Note: the PDK is modified. The flow below ran on IHP SG13G2 with a modified .lib file, in which the cells' delays, pin capacitances and power were randomly rescaled. The results are therefore not those of the original IHP SG13G2. The other PDK files (.lef, .gds, wire RC) are unchanged.

## src/rtl/mp_add_sequencer.sv

```systemverilog
// mp_add_sequencer: WORDS-limb adder that reuses one WIDTH-bit add stage, LS limb first
module mp_add_sequencer #(
    parameter int WIDTH = 16,
    parameter int WORDS = 4
) (
    input  logic                   clk,
    input  logic                   rst_n,
    input  logic                   in_valid,
    output logic                   in_ready,
    input  logic [WIDTH*WORDS-1:0] in_a,
    input  logic [WIDTH*WORDS-1:0] in_b,
    input  logic                   in_carry,
    output logic                   out_valid,
    input  logic                   out_ready,
    output logic [WIDTH*WORDS-1:0] out_sum,
    output logic                   out_carry,
    output logic                   busy
);
    localparam int N  = WIDTH * WORDS;
    localparam int IW = (WORDS > 1) ? $clog2(WORDS) : 1;

    typedef enum logic [1:0] {IDLE, RUN, DONE} state_t;

    state_t         state, state_nx;
    logic [N-1:0]   a_reg, b_reg, sum_reg;
    logic           carry_reg;
    logic [IW-1:0]  idx;
    logic           last;
    logic [WIDTH:0] limb_sum;

    assign last      = idx == IW'(WORDS - 1);
    assign limb_sum  = {1'b0, a_reg[idx*WIDTH +: WIDTH]} + {1'b0, b_reg[idx*WIDTH +: WIDTH]}
                     + {{WIDTH{1'b0}}, carry_reg};
    assign out_sum   = sum_reg;
    assign out_carry = carry_reg;

    // state register
    always_ff @(posedge clk or negedge rst_n) begin
        if (!rst_n) state <= IDLE;
        else        state <= state_nx;
    end

    // next state and handshake outputs, decoded from registered state only
    always_comb begin
        state_nx  = state;
        in_ready  = state == IDLE;
        out_valid = state == DONE;
        busy      = state != IDLE;
        case (state)
            IDLE:    state_nx = in_valid  ? RUN  : IDLE;
            RUN:     state_nx = last      ? DONE : RUN;
            DONE:    state_nx = out_ready ? IDLE : DONE;
            default: state_nx = IDLE;
        endcase
    end

    // operand capture and one limb of addition per RUN cycle
    always_ff @(posedge clk or negedge rst_n) begin
        if (!rst_n) begin
            a_reg     <= '0;
            b_reg     <= '0;
            sum_reg   <= '0;
            carry_reg <= 1'b0;
            idx       <= '0;
        end else if (state == IDLE && in_valid) begin
            a_reg     <= in_a;
            b_reg     <= in_b;
            carry_reg <= in_carry;
            idx       <= '0;
        end else if (state == RUN) begin
            sum_reg[idx*WIDTH +: WIDTH] <= limb_sum[WIDTH-1:0];
            carry_reg                   <= limb_sum[WIDTH];
            if (!last) idx <= idx + 1'b1;
        end
    end
endmodule
```

## config.mk

```make
export PLATFORM = ihp-sg13g2
export DESIGN_NAME = mp_add_sequencer
export DESIGN_NICKNAME = d
export VERILOG_FILES = /design/src/rtl/mp_add_sequencer.sv
export SDC_FILE = /design/constraint.sdc
export NUM_CORES = 1
export LEC_CHECK = 0
export BUFFER_PORTS_ARGS = -buffer_cell sg13g2_buf_2
export CAP_MARGIN = 20
export CELL_PAD_IN_SITES_DETAIL_PLACEMENT = 0
export CELL_PAD_IN_SITES_GLOBAL_PLACEMENT = 1
export CORE_MARGIN = 18
export CORE_UTILIZATION = 47
export DETAILED_ROUTE_END_ITERATION = 10
export GPL_ROUTABILITY_DRIVEN = 0
export LIB_FILES = /design/modified/sg13g2_stdcell_typ_1p20V_25C.lib
export PLACE_DENSITY = 0.81
export SYNTH_ARGS = -nofsm -noshare
export SYNTH_HDL_FRONTEND = slang
export SYNTH_SLANG_ARGS = --single-unit
```

## constraint.sdc

```tcl
create_clock -name clk -period 2.69 [get_ports clk]
set_clock_uncertainty 0.05 [all_clocks]
set_input_delay 0.538 -clock clk [delete_from_list [all_inputs] [get_ports clk]]
set_output_delay 0.538 -clock clk [all_outputs]
set_load 0.01 [all_outputs]
```

## ihp-sg13g2_excerpts/config.mk

```make
# Some lines of ihp-sg13g2/config.mk
# A value set with ?= is a default, which the design's own settings replace.
export DONT_USE_CELLS += \
sg13g2_lgcp_1 \
sg13g2_sighold \
sg13g2_slgcp_1 \
sg13g2_dfrbp_2
export IO_PLACER_V ?= Metal2
export IO_PLACER_H ?= Metal3
export MIN_ROUTING_LAYER    ?= Metal2
export MAX_ROUTING_LAYER    ?= Metal5
```

## ihp-sg13g2_excerpts/tech.lef

```lef
# Some lines of ihp-sg13g2/lef/sg13g2_tech.lef
LAYER Metal1
  TYPE ROUTING ;
  DIRECTION HORIZONTAL ;
  PITCH 0.42 ;
  WIDTH 0.16 ;
END Metal1
LAYER Metal2
  TYPE ROUTING ;
  DIRECTION VERTICAL ;
  PITCH 0.48 ;
  WIDTH 0.20 ;
END Metal2
LAYER Metal3
  TYPE ROUTING ;
  DIRECTION HORIZONTAL ;
  PITCH 0.42 ;
  WIDTH 0.20 ;
END Metal3
LAYER Metal4
  TYPE ROUTING ;
  DIRECTION VERTICAL ;
  PITCH 0.48 ;
  WIDTH 0.20 ;
END Metal4
LAYER Metal5
  TYPE ROUTING ;
  DIRECTION HORIZONTAL ;
  PITCH 0.42 ;
  WIDTH 0.20 ;
END Metal5
# Some lines of ihp-sg13g2/lef/sg13g2_stdcell.lef
SITE CoreSite
  CLASS CORE ;
  SIZE 0.48 BY 3.78 ;
END CoreSite
```

## ihp-sg13g2_excerpts/setRC.tcl

```tcl
# Some lines of ihp-sg13g2/setRC.tcl
# Resistance in kohm and capacitance in pF, per um of wire. Final timing uses extracted values instead.
set_layer_rc -layer Metal2 -resistance 2.53519E-03 -capacitance 1.69121E-04
set_layer_rc -layer Metal3 -resistance 1.54329E-03 -capacitance 1.82832E-04
set_layer_rc -layer Metal4 -resistance 6.31424E-04 -capacitance 1.66454E-04
set_layer_rc -layer Metal5 -resistance 6.84051E-04 -capacitance 8.57431E-05
set_wire_rc -signal -resistance 2.07259E-03 -capacitance 1.73072E-04
set_wire_rc -clock -resistance 2.48603E-03 -capacitance 1.44812E-04
```

## ihp-sg13g2_excerpts/modified/cells.lib

```liberty
/* Modified .lib (not the original IHP SG13G2 values) */
/* Excerpt of the modified library that the flow read. Cells: for some kinds of gate, the type with
   the most total area after synthesis of run 1. Some cells of the worst setup path after synthesis
   of run 1 are included. Delay tables are given for some arcs of that path, cut to the rows and
   columns near its slews and loads. Of an arc's conditions, only those that set its delay on the
   path are kept. Further tables are examples, with their first few index points only. Everything
   else is left out. */
/* /design/modified/sg13g2_stdcell_typ_1p20V_25C.lib (modified) */
library (sg13g2_stdcell_typ_1p20V_25C) {
  delay_model : table_lookup;
  capacitive_load_unit (1,pf);
  leakage_power_unit : "1pW";
  time_unit : "1ns";
  voltage_unit : "1V";
  input_threshold_pct_fall : 50;
  input_threshold_pct_rise : 50;
  nom_voltage : 1.2;
  output_threshold_pct_fall : 50;
  output_threshold_pct_rise : 50;
  slew_lower_threshold_pct_fall : 20;
  slew_lower_threshold_pct_rise : 20;
  slew_upper_threshold_pct_fall : 80;
  slew_upper_threshold_pct_rise : 80;
  power_lut_template (POWER_7x7ds1) {
    variable_1 : input_transition_time;
    variable_2 : total_output_net_capacitance;
  }
  lu_table_template (TIMING_DELAY_7x7ds1) {
    variable_1 : input_net_transition;
    variable_2 : total_output_net_capacitance;
  }
  power_lut_template (passive_POWER_7x1ds1) {
    variable_1 : input_transition_time;
  }
  cell (sg13g2_a21o_1) {
    area : 12.7008;
    cell_leakage_power : 299.179;
    pin (X) {
      direction : "output";
      function : "((A1*A2)+B1)";
      max_capacitance : 0.3;
    }
    pin (A1) {
      direction : "input";
      capacitance : 0.00285346;
    }
    pin (A2) {
      direction : "input";
      capacitance : 0.00294771;
    }
    pin (B1) {
      direction : "input";
      capacitance : 0.00276321;
    }
  }
  cell (sg13g2_a221oi_1) {
    area : 14.5152;
    pin (Y) {
      direction : "output";
      function : "!((A1*A2)+(B1*B2)+C1)";
      max_capacitance : 0.3;
      timing () {
        related_pin : "A2";
        timing_sense : negative_unate;
        timing_type : combinational;
        when : "(A1 * B1 * !B2 * !C1)";
        cell_rise (TIMING_DELAY_7x7ds1) {
          index_1 ("0.0966, 0.174");
          index_2 ("0.001, 0.0234, 0.039");
          values ( \
            "0.160799, 0.377787, 0.526219", \
            "0.183006, 0.40308, 0.551748" \
          );
        }
      }
    }
    pin (A1) {
      direction : "input";
      capacitance : 0.00311488;
    }
    pin (A2) {
      direction : "input";
      capacitance : 0.00315259;
    }
    pin (B1) {
      direction : "input";
      capacitance : 0.00307076;
    }
    pin (B2) {
      direction : "input";
      capacitance : 0.00317162;
    }
    pin (C1) {
      direction : "input";
      capacitance : 0.0029987;
    }
  }
  cell (sg13g2_and2_1) {
    area : 9.072;
    cell_leakage_power : 264.211;
    pin (X) {
      direction : "output";
      function : "(A*B)";
      max_capacitance : 0.3;
      timing () {
        related_pin : "A";
        timing_sense : positive_unate;
        timing_type : combinational;
        cell_rise (TIMING_DELAY_7x7ds1) {
          index_1 ("0.0186, 0.0966, 0.174");
          index_2 ("0.001, 0.0234");
          values ( \
            "0.0941424, 0.191816", \
            "0.139852, 0.238908", \
            "0.169848, 0.270077" \
          );
        }
      }
    }
    pin (A) {
      direction : "input";
      capacitance : 0.00292394;
    }
    pin (B) {
      direction : "input";
      capacitance : 0.00291654;
    }
  }
  cell (sg13g2_buf_1) {
    area : 7.2576;
    cell_leakage_power : 145.618;
    pin (X) {
      direction : "output";
      function : "A";
      max_capacitance : 0.3;
      internal_power () {
        related_pin : "A";
        rise_power (POWER_7x7ds1) {
          index_1 ("0.0186, 0.0966, 0.174");
          index_2 ("0.001, 0.0234, 0.039");
          values ( \
            "0.00314293, 0.00336843, 0.00336264", \
            "0.00299368, 0.00317851, 0.00322075", \
            "0.00301457, 0.00315016, 0.0031549" \
          );
        }
      }
    }
    pin (A) {
      direction : "input";
      capacitance : 0.00210495;
    }
  }
  cell (sg13g2_buf_16) {
    area : 45.36;
    pin (X) {
      direction : "output";
      function : "A";
      max_capacitance : 4.8;
      timing () {
        related_pin : "A";
        timing_sense : positive_unate;
        timing_type : combinational;
        cell_rise (TIMING_DELAY_7x7ds1) {
          index_1 ("0.0186, 0.0966");
          index_2 ("0.001, 0.3744, 0.624");
          values ( \
            "0.0582084, 0.13514, 0.180963", \
            "0.0973544, 0.175527, 0.221254" \
          );
        }
      }
    }
    pin (A) {
      direction : "input";
      capacitance : 0.0158564;
    }
  }
  cell (sg13g2_dfrbpq_1) {
    area : 48.9888;
    cell_leakage_power : 801.51;
    pin (Q) {
      direction : "output";
      function : "IQ";
      max_capacitance : 0.3;
      timing () {
        related_pin : "CLK";
        timing_sense : non_unate;
        timing_type : rising_edge;
        cell_rise (TIMING_DELAY_7x7ds1) {
          index_1 ("0.0186, 0.0966");
          index_2 ("0.001, 0.0234");
          values ( \
            "0.193827, 0.274729", \
            "0.240415, 0.32203" \
          );
        }
      }
    }
    pin (CLK) {
      direction : "input";
      capacitance : 0.00221574;
      internal_power () {
        rise_power (passive_POWER_7x1ds1) {
          index_1 ("0.0186, 0.0966, 0.174");
          values ( \
            "0.0106049, 0.0102341, 0.0102594" \
          );
        }
      }
    }
    pin (D) {
      direction : "input";
      capacitance : 0.0011357;
    }
    pin (RESET_B) {
      direction : "input";
      capacitance : 0.00406933;
    }
    ff (IQ,IQN) {
      clear : "RESET_B'";
      clocked_on : "CLK";
      next_state : "D";
    }
  }
  cell (sg13g2_inv_1) {
    area : 5.4432;
    cell_leakage_power : 100.805;
    pin (Y) {
      direction : "output";
      function : "!(A)";
      max_capacitance : 0.3;
      timing () {
        related_pin : "A";
        timing_sense : negative_unate;
        timing_type : combinational;
        cell_rise (TIMING_DELAY_7x7ds1) {
          index_1 ("0.0186, 0.0966");
          index_2 ("0.001, 0.0234");
          values ( \
            "0.024472, 0.101027", \
            "0.0474017, 0.151581" \
          );
        }
      }
    }
    pin (A) {
      direction : "input";
      capacitance : 0.0029248;
    }
  }
  cell (sg13g2_mux2_1) {
    area : 18.144;
    cell_leakage_power : 403.996;
    pin (X) {
      direction : "output";
      function : "(!S*A0)+(S*A1)";
      max_capacitance : 0.3;
      timing () {
        related_pin : "A1";
        timing_sense : positive_unate;
        timing_type : combinational;
        cell_rise (TIMING_DELAY_7x7ds1) {
          index_1 ("0.174, 0.3294");
          index_2 ("0.001, 0.0234");
          values ( \
            "0.180517, 0.288831", \
            "0.224207, 0.340115" \
          );
        }
      }
      internal_power () {
        related_pin : "S";
        rise_power (POWER_7x7ds1) {
          index_1 ("0.0186, 0.0966");
          index_2 ("0.001, 0.0234");
          values ( \
            "0.00599067, 0.00624186", \
            "0.00593038, 0.00616884" \
          );
        }
      }
    }
    pin (A0) {
      direction : "input";
      capacitance : 0.00314202;
    }
    pin (A1) {
      direction : "input";
      capacitance : 0.00325961;
    }
    pin (S) {
      direction : "input";
      capacitance : 0.00570685;
    }
  }
  cell (sg13g2_nand2_1) {
    area : 7.2576;
    cell_leakage_power : 112.119;
    pin (Y) {
      direction : "output";
      function : "!(A*B)";
      max_capacitance : 0.3;
      timing () {
        related_pin : "A";
        timing_sense : negative_unate;
        timing_type : combinational;
        cell_rise (TIMING_DELAY_7x7ds1) {
          index_1 ("0.0186, 0.0966, 0.174");
          index_2 ("0.001, 0.0234, 0.039");
          values ( \
            "0.0238539, 0.0912033, 0.136601", \
            "0.0458909, 0.135989, 0.183006", \
            "0.0568883, 0.171473, 0.224106" \
          );
        }
      }
    }
    pin (A) {
      direction : "input";
      capacitance : 0.00256848;
    }
    pin (B) {
      direction : "input";
      capacitance : 0.00265053;
    }
  }
  cell (sg13g2_nor2_1) {
    area : 7.2576;
    cell_leakage_power : 179.944;
    pin (Y) {
      direction : "output";
      function : "!(A+B)";
      max_capacitance : 0.3;
    }
    pin (A) {
      direction : "input";
      capacitance : 0.00240214;
    }
    pin (B) {
      direction : "input";
      capacitance : 0.00230606;
    }
  }
  cell (sg13g2_nor4_1) {
    area : 10.8864;
    pin (Y) {
      direction : "output";
      function : "!(A+B+C+D)";
      max_capacitance : 0.3;
      timing () {
        related_pin : "B";
        timing_sense : negative_unate;
        timing_type : combinational;
        cell_fall (TIMING_DELAY_7x7ds1) {
          index_1 ("0.0186, 0.0966");
          index_2 ("0.001, 0.0234");
          values ( \
            "0.0456204, 0.125818", \
            "0.0949227, 0.197464" \
          );
        }
      }
    }
    pin (A) {
      direction : "input";
      capacitance : 0.00235953;
    }
    pin (B) {
      direction : "input";
      capacitance : 0.00237237;
    }
    pin (C) {
      direction : "input";
      capacitance : 0.00234814;
    }
    pin (D) {
      direction : "input";
      capacitance : 0.00223775;
    }
  }
  cell (sg13g2_o21ai_1) {
    area : 9.072;
    cell_leakage_power : 259.612;
    pin (Y) {
      direction : "output";
      function : "!((A1+A2)*B1)";
      max_capacitance : 0.3;
      timing () {
        related_pin : "A1";
        timing_sense : negative_unate;
        timing_type : combinational;
        cell_rise (TIMING_DELAY_7x7ds1) {
          index_1 ("0.0186, 0.0966, 0.174");
          index_2 ("0.001, 0.0234");
          values ( \
            "0.0848887, 0.284006", \
            "0.121092, 0.325161", \
            "0.144633, 0.360382" \
          );
        }
      }
    }
    pin (A1) {
      direction : "input";
      capacitance : 0.0030344;
    }
    pin (A2) {
      direction : "input";
      capacitance : 0.00300654;
    }
    pin (B1) {
      direction : "input";
      capacitance : 0.00288867;
    }
  }
  cell (sg13g2_or2_1) {
    area : 9.072;
    cell_leakage_power : 243.577;
    pin (X) {
      direction : "output";
      function : "(A+B)";
      max_capacitance : 0.3;
      timing () {
        related_pin : "A";
        timing_sense : positive_unate;
        timing_type : combinational;
        cell_rise (TIMING_DELAY_7x7ds1) {
          index_1 ("0.0186, 0.0966");
          index_2 ("0.001, 0.0234");
          values ( \
            "0.106533, 0.231224", \
            "0.176772, 0.302453" \
          );
        }
      }
    }
    pin (A) {
      direction : "input";
      capacitance : 0.00269094;
    }
    pin (B) {
      direction : "input";
      capacitance : 0.00250386;
    }
  }
  cell (sg13g2_xnor2_1) {
    area : 14.5152;
    cell_leakage_power : 241.511;
    pin (Y) {
      direction : "output";
      function : "!(A^B)";
      max_capacitance : 0.3;
      timing () {
        related_pin : "B";
        timing_sense : non_unate;
        timing_type : combinational;
        cell_rise (TIMING_DELAY_7x7ds1) {
          index_1 ("0.174, 0.3294");
          index_2 ("0.001, 0.0234");
          values ( \
            "0.133258, 0.358211", \
            "0.167607, 0.444012" \
          );
        }
      }
    }
    pin (A) {
      direction : "input";
      capacitance : 0.00573423;
    }
    pin (B) {
      direction : "input";
      capacitance : 0.00519008;
    }
  }
}
```

Results with the modified .lib:
* Yosys cells after proc, flatten, opt, wreduce, memory -nomap -nowiden
Cells that the tools add are included.
W data, S select, Z words.
** Storage, ports and cells
- Output and inout port bits :: 68
- Word-level logic and storage cells :: 35
- Bits of input ports :: 133
- Bits in registers :: 197
** Operators by class
- Shifts and indexed selects :: 4
- Add/subtract/negate cells :: 4
- Equality and inequality tests :: 4
- Bitwise gates (word level) :: 1
- Reduce and logical (&&, ||, !) cells :: 6
- Muxes and demuxes :: 10
** Operators with widths (number)
- $shiftx A64 B7 Y16 :: 2
- $bwmux W64 :: 1
- $shift A16 B34 Y64 const A :: 1
- $shiftx A16 B34 Y64 :: 1
- $neg A6 Y34 :: 1
- $add A16 B16 Y17 :: 1
- $add A17 B1 Y17 :: 1
- $mux W2 :: 5
- $pmux W2 S3 :: 1
- $eq A2 B2 Y1 const B :: 2
- $reduce_and A2 Y1 :: 2
- $reduce_bool A2 Y1 :: 2
- $mux W1 :: 3
- $add A2 B1 Y2 const B :: 1
- $eq A2 B1 Y1 const B :: 1
- $logic_not A2 Y1 :: 1
- $ne A2 B1 Y1 const B :: 1
- $logic_and A1 B1 Y1 :: 1
- $not A1 Y1 :: 1

* Logic depth before layout (Yosys ltp)
Gate-level depths: netlist of run 1.
- Word-level depth :: 5
- Gate-level depth with buffers :: 12
- Gate-level depth less buffers :: 8

* Worst setup path before layout of run 1
Ideal clock, no wire load.
- Path kind :: register to register
- Start :: reg idx[0]
- End :: reg sum_reg[12], in the netlist out_sum[12]
- Library setup time :: 0.156 ns
- Data required time :: 2.484 ns
- Cell stages (with the launch flop) :: 12
- Data arrival time :: 2.238 ns
- Path buffers :: 3
- Period minus slack after synthesis :: 2.443 ns
- Path slack :: 0.247 ns
- Cells stage by stage :: dfrbpq_1 > buf_16 > buf_16 > mux4_1 > o21ai_1 > a21oi_1 > a221oi_1 > buf_1 > nor4_1 > nor4_1 > xnor2_1 > mux2_1
** On the way
- Cells in the longest elaborated chain, start to end :: 5
- Elaborated cells on any way between the ends :: 8
- Those cells by class :: 3 x add/sub; 4 x shift; 1 x mux
** Ends and longest elaborated chain
- start, declared :: line 27 : logic [IW-1:0] idx;
- start signal, assigned :: line 73 : if (!last) idx <= idx + 1'b1;
- $shiftx A64 B7 Y16 :: line 32 : assign limb_sum = {1'b0, a_reg[idx*WIDTH +: WIDTH]} + {1'b0, b_reg[idx*WIDTH +: WIDTH]}
- $add A16 B16 Y17 :: line 32
- $add A17 B1 Y17 :: line 33 : + {{WIDTH{1'b0}}, carry_reg};
- $shiftx A16 B34 Y64 :: line 71 : sum_reg[idx*WIDTH +: WIDTH] <= limb_sum[WIDTH-1:0];
- $bwmux W64 (*) :: line 71
- end signal, assigned by index :: line 71
- end, declared :: line 25 : logic [N-1:0] a_reg, b_reg, sum_reg;
Every way passes the cells marked *; elsewhere a longest branch is shown, timed or not.
A chain may end at the register's enable or synchronous reset.

* Worst setup path in the final report of run 1
- Start :: reg idx[0]
- End :: reg sum_reg[44], in the netlist out_sum[44]
The elaborated chain is that of the path after synthesis.

* Cells and area after synthesis of run 1, for the excerpt's cell types
** Cells by type
- dfrbpq_1 :: number 197, area 9650.8 um^2
- mux2_1 :: number 184, area 3338.5 um^2
- buf_1 :: number 37, area 268.5 um^2
- o21ai_1 :: number 27, area 244.9 um^2
- xnor2_1 :: number 15, area 217.7 um^2
- nand2_1 :: number 25, area 181.4 um^2
- nor2_1 :: number 25, area 181.4 um^2
- a21o_1 :: number 11, area 139.7 um^2
- buf_16 :: number 3, area 136.1 um^2
- or2_1 :: number 10, area 90.7 um^2
- inv_1 :: number 13, area 70.8 um^2
- and2_1 :: number 7, area 63.5 um^2
- a221oi_1 :: number 4, area 58.1 um^2
- nor4_1 :: number 5, area 54.4 um^2
- types not in the excerpt (15) :: number 115, area 2136.9 um^2
- all cells :: number 678, area 16833.6 um^2

* Worst setup path after synthesis of run 1, arc by arc
Ideal clock, no wire load.
** Launch
- Path kind :: register to register
- Launch clock arrival :: 0.0000 ns
** Arc by arc
- dfrbpq_1 :: timing arc CLK -> Q, edges rise -> rise, input slew 0.0000 ns, fanout 1, output load 0.0161 pF, arc delay 0.2372 ns
- buf_16 :: timing arc A -> X, edges rise -> rise, input slew 0.0932 ns, fanout 4, output load 0.0494 pF, arc delay 0.1058 ns
- buf_16 :: timing arc A -> X, edges rise -> rise, input slew 0.0306 ns, fanout 10, output load 0.1086 pF, arc delay 0.0865 ns
- mux4_1 :: timing arc S0 -> X, edges rise -> fall, input slew 0.0427 ns, fanout 5, output load 0.0175 pF, arc delay 0.3734 ns
- o21ai_1 :: timing arc A1 -> Y, edges fall -> rise, input slew 0.1160 ns, fanout 2, output load 0.0060 pF, arc delay 0.1730 ns
- a21oi_1 :: timing arc A1 -> Y, edges rise -> fall, input slew 0.1360 ns, fanout 3, output load 0.0118 pF, arc delay 0.1449 ns
- a221oi_1 :: timing arc A2 -> Y, edges fall -> rise, input slew 0.1118 ns, fanout 1, output load 0.0021 pF, arc delay 0.1762 ns
- buf_1 :: timing arc A -> X, edges rise -> rise, input slew 0.1101 ns, fanout 6, output load 0.0150 pF, arc delay 0.1331 ns
- nor4_1 :: timing arc B -> Y, edges rise -> fall, input slew 0.0749 ns, fanout 1, output load 0.0023 pF, arc delay 0.0870 ns
- nor4_1 :: timing arc C -> Y, edges fall -> rise, input slew 0.0606 ns, fanout 1, output load 0.0052 pF, arc delay 0.2430 ns
- xnor2_1 :: timing arc B -> Y, edges rise -> rise, input slew 0.2299 ns, fanout 4, output load 0.0132 pF, arc delay 0.2785 ns
- mux2_1 :: timing arc A1 -> X, edges rise -> rise, input slew 0.2384 ns, fanout 1, output load 0.0011 pF, arc delay 0.1993 ns
** End of the path
- Data arrival time :: 2.2378 ns
- Data required time :: 2.4844 ns
- Path slack :: 0.2466 ns

Results with the modified .lib:
==> results of run 1 <==
==> how the worst max path moves through the flow <==
stage | start | to | slack (ns) | cells past startpoint
after CTS | idx[0] | out_sum[44] | 0.01 | 11
final | idx[0] | out_sum[44] | 0.09 | 12
after global placement | idx[0] | out_sum[40] | -0.19 | 10
after floorplan | idx[0] | out_sum[12] | 0.25 | 11
after global routing | idx[0] | out_sum[60] | -0.03 | 12
after detailed placement | idx[0] | out_sum[44] | -0.22 | 10
==> layer usage <==
metal	part of all wire	track usage	wire, µm
Metal2	0.48	0.192	16200
Metal3	0.51	0.158	17200
Metal4	0.015	0	515
Metal5	0	0	0
==> layout make-up <==
class	instances	area share
Inverter	13	0.00336
Sequential cell	197	0.458
Timing Repair Buffer	348	0.146
Multi-Input combinational cell	424	0.320
Clock buffer	54	0.0735
==> stage by stage <==
stage,hold WS (ns),instance area [µm²]
2_1_floorplan,0.327,16800
3_5_place_dp,0.317,19000
6_report,0.325,21100
5_1_grt,0.327,21100
4_1_cts,0.328,20700
3_3_place_gp,0.319,19000
==> logic make-up after synthesis <==
kind of cell,count (synthesis),share of synthesized area
xor gates and xnor gates,30,0.0259
muxes,216,0.271
DFF,197,0.573
and+or+nand+nor,112,0.0580
buffers and inverters,57,0.0314
AOI/OAI and AO/OA,66,0.0407
==> repair_timing <==
item	CTS	global route
pin swaps	7	21
setup buffers	17	27
gates resized for setup	4	24
hold buffers	0	0
setup endpoints to repair	31	43
==> worst max-delay path, cell delays in order, from the launching register on <==
cell and delay (ns):
dfrbpq_1 0.24, buf_8 0.12, buf_1 0.11, mux4_1 0.40, a22oi_1 0.18, a21oi_2 0.13
a221oi_1 0.20, buf_2 0.17, nor4_2 0.11, nor4_2 0.27, xnor2_1 0.19, buf_2 0.14
mux2_1 0.13
==> cells in the final DEF, fill, tap and decap left out, types with 4 or more instances in the layout <==
cell type    n
a221oi_1     4
nor3_1       7
a21o_1      11
buf_8       39
mux2_1     184
mux4_1      32
buf_4        7
and2_1       7
buf_1      113
or2_1       10
nor2_1      23
o21ai_1     27
nand3_1      9
nand4_1     12
xor2_1      15
a22oi_1     11
dfrbpq_1   196
nand2b_1     4
inv_1       13
buf_16      16
nand2_1     25
xnor2_1     15
a21oi_1      9
a21oi_2      4
nor4_2       5
buf_2      227
==> results_dict.tcl, run 1 <==
set metrics [dict create \
    status "finished with violations" \
    violations "max-fanout violations" \
    place_hpwl_um 26800 \
    timing.hold.worst.class "flip-flop to flip-flop" \
    syn_nets 811 \
    dp_cells 939 \
    synth_seq_cells 197 \
    timing.fmax_mhz 385 \
    drt-wirelength-per-cell_um 32.7 \
    crit_required_ns 2.87 \
    hold_depth 2 \
    crit_arrival_ns 2.78 \
    via_count 6264 \
    register_area_mm2 0.00965 \
    cts-buffers-inserted 49 \
    worstReg2RegEnd "out_sum[44]" \
    critical_path_class "flip-flop to flip-flop" \
    dieArea_mm2 0.0507 \
    nFillCells 1687 \
    endpoint_kind "flip-flop" \
    die_y_um 225 \
    clkSinkCount 197 \
    nets 1166 \
    hold_end "out_sum[62]" \
    avgSynthCellArea_um2 24.8 \
    synth_cell_types 29 \
    diodes 0 \
    r2r_slack_ns 0.09 \
    fin_cells 1036 \
    setup_tns_ns 0 \
    hold_viol_final 0 \
    min-delay-start "out_sum[62]" \
    overflow 0 \
    worst-path-max-fanout 8 \
    utilization 0.604 \
    area_delta_synth_final_pct 25.3 \
    clkTransAtPathRegs_ns 0.03 \
    antenna_found_initial 0 \
    synth_top_area_share 0.573 \
    die_w_um 225 \
    wirelength_um 33900 \
    track_usage 0.0867 \
    cts_root_buf "buf_8" \
    netlist_top_cells_count "197 x dfrbpq_1, 184 x mux2_1, 37 x buf_1" \
    io_buffers 200 \
    dr.pass1.iters 4 \
    synth_area_leaders "dfrbpq_1 57%, mux2_1 20%, mux4_1 7.2%" \
    tightest_slew_ns 0.386 \
    coreArea_mm2 0.0349 \
    io_pins 201 \
    grt_pass1_wl_um 50100 \
    seq_area_frac_synth 0.573 \
    maxCapViolations 0 \
    start_util 0.482 \
    htreeDepth 5 \
    synth_top_cell_by_area "dfrbpq_1" \
    syn_inst 678 \
    fanout_violations 1 \
    period_needed_ns 2.60 \
    post-place-ws_ns -0.224 \
    taps 0 \
    ant_nets 0 \
    final_layout_size_suffix_gt1_frac 0.292 \
    final-max-slew-violation-count 0 \
    viasPerCell 6.05 \
    drcViolationCount 0 \
    drt-initial-drc-count 276 \
    yosys_most_used_dff "dfrbpq_1" \
    r2r-start "idx[0]" \
    clkLatencyLatePin_ns 0.38 \
    rows 49 \
    syn_area_mm2 0.0168 \
    worst-r2r-cell-count 12 \
    multiInputGateArea_mm2 0.00674 \
    cts_tree "done" \
    fin_ws_ns 0.0897 \
    slew_headroom 0.846 \
    ys_warn_count 1 \
    clockBufferDepth 3 \
    fin_crit_sh 0.967 \
    grt_max_degree 17 \
    grt_pass1_vias 6919 \
    critPathLaunchType "flip-flop" \
    yosys.cell_count.top_type "dfrbpq_1" \
    setup_viol 0 \
]
Power of run 1 is not shown: default switching activity piles up to over one toggle a cycle in this logic, so the estimate is an artifact.
==> inputs of run 2 (changes only) <==
--- a/config.mk
+++ b/config.mk
@@ -5,16 +5,16 @@
 export SDC_FILE = /design/constraint.sdc
 export NUM_CORES = 1
 export LEC_CHECK = 0
-export BUFFER_PORTS_ARGS = -buffer_cell sg13g2_buf_2
 export CAP_MARGIN = 20
 export CELL_PAD_IN_SITES_DETAIL_PLACEMENT = 0
 export CELL_PAD_IN_SITES_GLOBAL_PLACEMENT = 1
 export CORE_MARGIN = 18
 export CORE_UTILIZATION = 47
 export DETAILED_ROUTE_END_ITERATION = 10
+export DONT_BUFFER_PORTS = 1
 export GPL_ROUTABILITY_DRIVEN = 0
 export LIB_FILES = /design/modified/sg13g2_stdcell_typ_1p20V_25C.lib
-export PLACE_DENSITY = 0.81
+export PLACE_DENSITY = 0.73
 export SYNTH_ARGS = -nofsm -noshare
 export SYNTH_HDL_FRONTEND = slang
 export SYNTH_SLANG_ARGS = --single-unit
Results with the modified .lib:
==> results_dict.tcl, run 2 (synthesis results as in run 1) <==
set metrics [dict create \
    viasPerCell 6.95 \
    diodes 0 \
    crit_path_max_incr_delay_ns 0.34 \
    wl_metal2_um 16600 \
    routed.top_layer "Metal5" \
    slew_headroom 0.813 \
    taps 0 \
    grt_pass1_wl_um 47200 \
    metal3_wirelength_um 15500 \
    htreeDepth 5 \
    path_cells "buf_8, buf_16, mux4_1, or2_1, a21o_1, a22oi_1, buf_1, a221oi_1, nor4_2, xnor2_1, buf_2, mux2_1" \
    track_usage 0.0831 \
    fanout_violations 1 \
    routed-wl-metal4_um 439 \
    final_layout_size_suffix_gt1_frac 0.129 \
    drt-initial-drc-count 293 \
    most-common-layout-cells "196 x dfrbpq_1, 184 x mux2_1, 89 x buf_1" \
    coreArea_mm2 0.0349 \
    setup_tns_ns 0 \
    antenna_found_initial 0 \
    dr.pass1.iters 4 \
    utilization 0.552 \
    grt_max_degree 198 \
    status "finished with violations" \
    rows 49 \
    fin_crit_sh 0.947 \
    grt_setup_unrepaired "yes" \
    nets 946 \
    path_delay_family "simple AND/OR/NAND/NOR gates" \
    nFillCells 1719 \
    timing.hold.worst.class "input port to async pin" \
    timing.fmax_mhz 393 \
    final-max-slew-violation-count 0 \
    crit_arrival_ns 2.72 \
    ant_nets 0 \
    setup_viol 0 \
    crit_slowest_cell "mux4_1" \
    maxCapViolations 0 \
    hold_viol_final 0 \
    cts_tree "done" \
    grt_pass1_vias 5936 \
    io_buffers 0 \
    violations "max-fanout violations" \
    dieArea_mm2 0.0507 \
    die_y_um 225 \
    die_w_um 225 \
    start_util 0.482 \
    critPathLaunchType "flip-flop" \
    final_common_cell "dfrbpq_1" \
    via_count 5670 \
    clockBufferDepth 3 \
    clkSinkCount 197 \
    critPathBufInv 4 \
    cts-buffers-inserted 49 \
    overflow 0 \
    cts_root_buf "buf_8" \
    clkTransAtPathRegs_ns 0.03 \
    endpoint_kind "flip-flop" \
    r2r_slack_ns 0.14 \
    clkLatencyLatePin_ns 0.38 \
    place_hpwl_um 24900 \
    area_delta_synth_final_pct 14.5 \
    tightest_slew_ns 0.469 \
    drt-wirelength-per-cell_um 40.0 \
    worst-path-max-fanout 8 \
    crit_required_ns 2.86 \
    io_pins 201 \
    wirelength_um 32600 \
    critical_path_class "flip-flop to flip-flop" \
    period_needed_ns 2.55 \
    drcViolationCount 0 \
]
-- run 2: cell count changes in the layout (fill, tap and decap cells not counted), sizes merged --
cell,before,now
buf,402,182
-- run 2: timing repair --
item,4_1_cts,5_1_grt
setup buffers,12,39
endpoints found under the setup margin,21,41
hold endpoints to repair,0,0
hold buffers,0,0
pin swaps,9,22
resized for setup,8,20
-- run 2: layer usage --
| layer | vias up | GRT usage |
|---|---|---|
| Metal5 | - | 0 |
| Metal4 | 4 | 0.000518 |
| Metal3 | 83 | 0.144 |
| Metal2 | 2650 | 0.193 |
| Metal1 | 2933 | - |
-- run 2: path summary, 6_finish.rpt --
kind | startpoint | depth (start not counted) | to
setup / recovery | idx[0] | 12 | out_sum[44]
hold / removal | rst_n | 0 | idx[0]
setup reg to reg | idx[0] | 12 | out_sum[44]
hold reg to reg | b_reg[17] | 1 | b_reg[17]
max in group asynchronous | rst_n | 0 | out_sum[30]
min in group clk | out_ready | 2 | state[1]
-- run 2: stage by stage --
step	worst slack (ns)	instance area (µm²)	hold slack (ns)	cells
floorplan	0.247	16800	0.327	678
global placement	-0.183	17100	0.360	712
detailed placement	-0.241	17100	0.363	712
CTS	-0.00358	18800	0.236	778
global route	-0.0379	19300	0.230	816
finish	0.143	19300	0.248	816
-- run 2: worst reg2reg max path: cells and delay by family, from the launching register on --
| family | cells | stage delay [ns] |
|---|---|---|
| xor+xnor | 1 | 0.21 |
| flops | 1 | 0.25 |
| mux | 2 | 0.47 |
| compound gates | 3 | 0.39 |
| simple gates | 2 | 0.53 |
| buf+inv | 4 | 0.49 |
-- run 2: area by class of cell --
class	instances	area (µm²)	share of cell area
multi-input combinational	424	6740	0.349
sequential	197	9650	0.501
inverter	13	70.8	0.00367
clock buffer	54	1550	0.0804
timing repair buffer	128	1270	0.0658
Power of run 2 is left out for the same reason.
==> inputs of run 3 (changes only) <==
--- a/config.mk
+++ b/config.mk
@@ -8,12 +8,13 @@
 export CAP_MARGIN = 20
 export CELL_PAD_IN_SITES_DETAIL_PLACEMENT = 0
 export CELL_PAD_IN_SITES_GLOBAL_PLACEMENT = 1
-export CORE_MARGIN = 18
+export CORE_MARGIN = 20
 export CORE_UTILIZATION = 47
 export DETAILED_ROUTE_END_ITERATION = 10
 export DONT_BUFFER_PORTS = 1
 export GPL_ROUTABILITY_DRIVEN = 0
 export LIB_FILES = /design/modified/sg13g2_stdcell_typ_1p20V_25C.lib
+export MAX_ROUTING_LAYER = Metal4
 export PLACE_DENSITY = 0.73
 export SYNTH_ARGS = -nofsm -noshare
 export SYNTH_HDL_FRONTEND = slang
Results with the modified .lib:
==> results_dict.tcl, run 3 (synthesis results as in run 1) <==
set metrics [dict create \
    hold_depth 2 \
    violations "max-fanout violations" \
    start_util 0.482 \
    clkSinkCount 197 \
    die_y_um 229 \
    fin_cells 808 \
    min-delay-start "out_ready" \
    final_common_cell "dfrbpq_1" \
    post-route-cell-area_mm2 0.0191 \
    die_w_um 229 \
    dieArea_mm2 0.0526 \
    slew_headroom 0.804 \
    worstReg2RegEnd "out_sum[28]" \
    rows 49 \
    critical_path_class "flip-flop to flip-flop" \
    grt_pass1_vias 6091 \
    viasPerCell 7.00 \
    nets 938 \
    diodes 0 \
    setup_viol 0 \
    maxCapViolations 0 \
    overflow 0 \
    period_needed_ns 2.56 \
    tightest_slew_ns 0.492 \
    io_pins 201 \
    hold_viol_final 0 \
    drt-initial-drc-count 293 \
    cts_root_buf "buf_8" \
    r2r-start "idx[0]" \
    endpoint_kind "flip-flop" \
    clockBufferDepth 3 \
    placed_cell_area_mm2 0.0170 \
    htreeDepth 5 \
    via_count 5653 \
    nFillCells 1728 \
    crit_arrival_ns 2.74 \
    area_delta_synth_final_pct 13.3 \
    wirelength_um 33000 \
    io_buffers 0 \
    clkTransAtPathRegs_ns 0.03 \
    cts-buffers-inserted 49 \
    taps 0 \
    fin_crit_sh 0.953 \
    crit_required_ns 2.87 \
    most-common-layout-cells "196 x dfrbpq_1, 184 x mux2_1, 87 x buf_1" \
    grt_setup_unrepaired "yes" \
    drcViolationCount 0 \
    final_layout_size_suffix_gt1_frac 0.123 \
    worst-path-max-fanout 8 \
    final-max-slew-violation-count 0 \
    timing.hold.worst.class "input port to flip-flop" \
    coreArea_mm2 0.0349 \
    dp_cells 709 \
    place_hpwl_um 25400 \
    ant_nets 0 \
    clkLatencyLatePin_ns 0.38 \
    track_usage 0.115 \
    antenna_found_initial 0 \
    cts_tree "done" \
    grt_max_degree 198 \
    critPathLaunchType "flip-flop" \
    register_area_mm2 0.00965 \
    dr.pass1.iters 4 \
    r2r_slack_ns 0.13 \
    status "finished with violations" \
    timing.fmax_mhz 390 \
    multiInputGateArea_mm2 0.00673 \
    grt_pass1_wl_um 48400 \
    hold_end "state[1]" \
    worst-r2r-cell-count 12 \
    fanout_violations 1 \
    drt-wirelength-per-cell_um 40.9 \
]
-- run 3: cell count changes in the layout (fill, tap and decap cells not counted), moves of 2 or more --
cell	before	now
buf_16	18	16
nor2_1	25	23
buf_1	89	87
nor2_2	0	2
buf_8	45	41
-- run 3: layout make-up --
| cell class | count | area share |
|---|---|---|
| multi-input cells | 424 | 0.353 |
| repair buffers | 120 | 0.0560 |
| inverters | 13 | 0.00371 |
| flip-flops and latches | 197 | 0.506 |
| clock buffers | 54 | 0.0812 |
-- run 3: critical path, stage by stage, from the launching register on --
cell and delay, ns:
dfrbpq_2 0.25, buf_8 0.11, buf_8 0.10, mux4_1 0.35, or2_1 0.27, a21o_1 0.14, a22oi_1 0.17, buf_2 0.15
nor4_2 0.08, nor4_2 0.28, xnor2_1 0.21, buf_2 0.13, mux2_1 0.13
-- run 3: layer usage --
metal	track usage	vias to the layer above	part of all wire	wire length (µm)
Metal5	-	-	0	0
Metal4	0.000924	0	0.013	429
Metal3	0.143	82	0.48	15700
Metal2	0.192	2645	0.51	16900
Metal1	-	2926	-	-
-- run 3: what timing repair did --
action | 4_1_cts | 5_1_grt
setup buffers | 16 | 29
setup endpoints to repair | 33 | 40
cloned | 0 | 0
hold buffers | 0 | 0
pin swaps | 11 | 17
endpoints found under the hold margin | 0 | 0
resized for setup | 6 | 23
-- run 3: metrics by stage --
step | TNS (ns) | util | hold slack, ns | setup WS (ns)
finish | 0 | 0.546 | 0.250 | 0.128
global route | -0.205 | 0.546 | 0.219 | -0.0355
CTS | 0 | 0.536 | 0.228 | 0.000252
detailed placement | -4.03 | 0.487 | 0.362 | -0.227
global placement | -1.59 | 0.487 | 0.360 | -0.155
floorplan | 0 | - | 0.327 | 0.247
-- run 3: worst max-delay path by stage --
| stage | start | end | slack (ns) | depth (start not counted) |
|---|---|---|---|---|
| after floorplan | idx[0] | out_sum[12] | 0.25 | 11 |
| after global placement | idx[0] | out_sum[63] | -0.15 | 12 |
| after detailed placement | idx[0] | out_sum[8] | -0.23 | 10 |
| after CTS | idx[0] | out_sum[28] | 0.0003 | 12 |
| after global routing | idx[1] | out_sum[38] | -0.04 | 11 |
| final | idx[0] | out_sum[28] | 0.13 | 12 |
Power of run 3 is left out for the same reason.
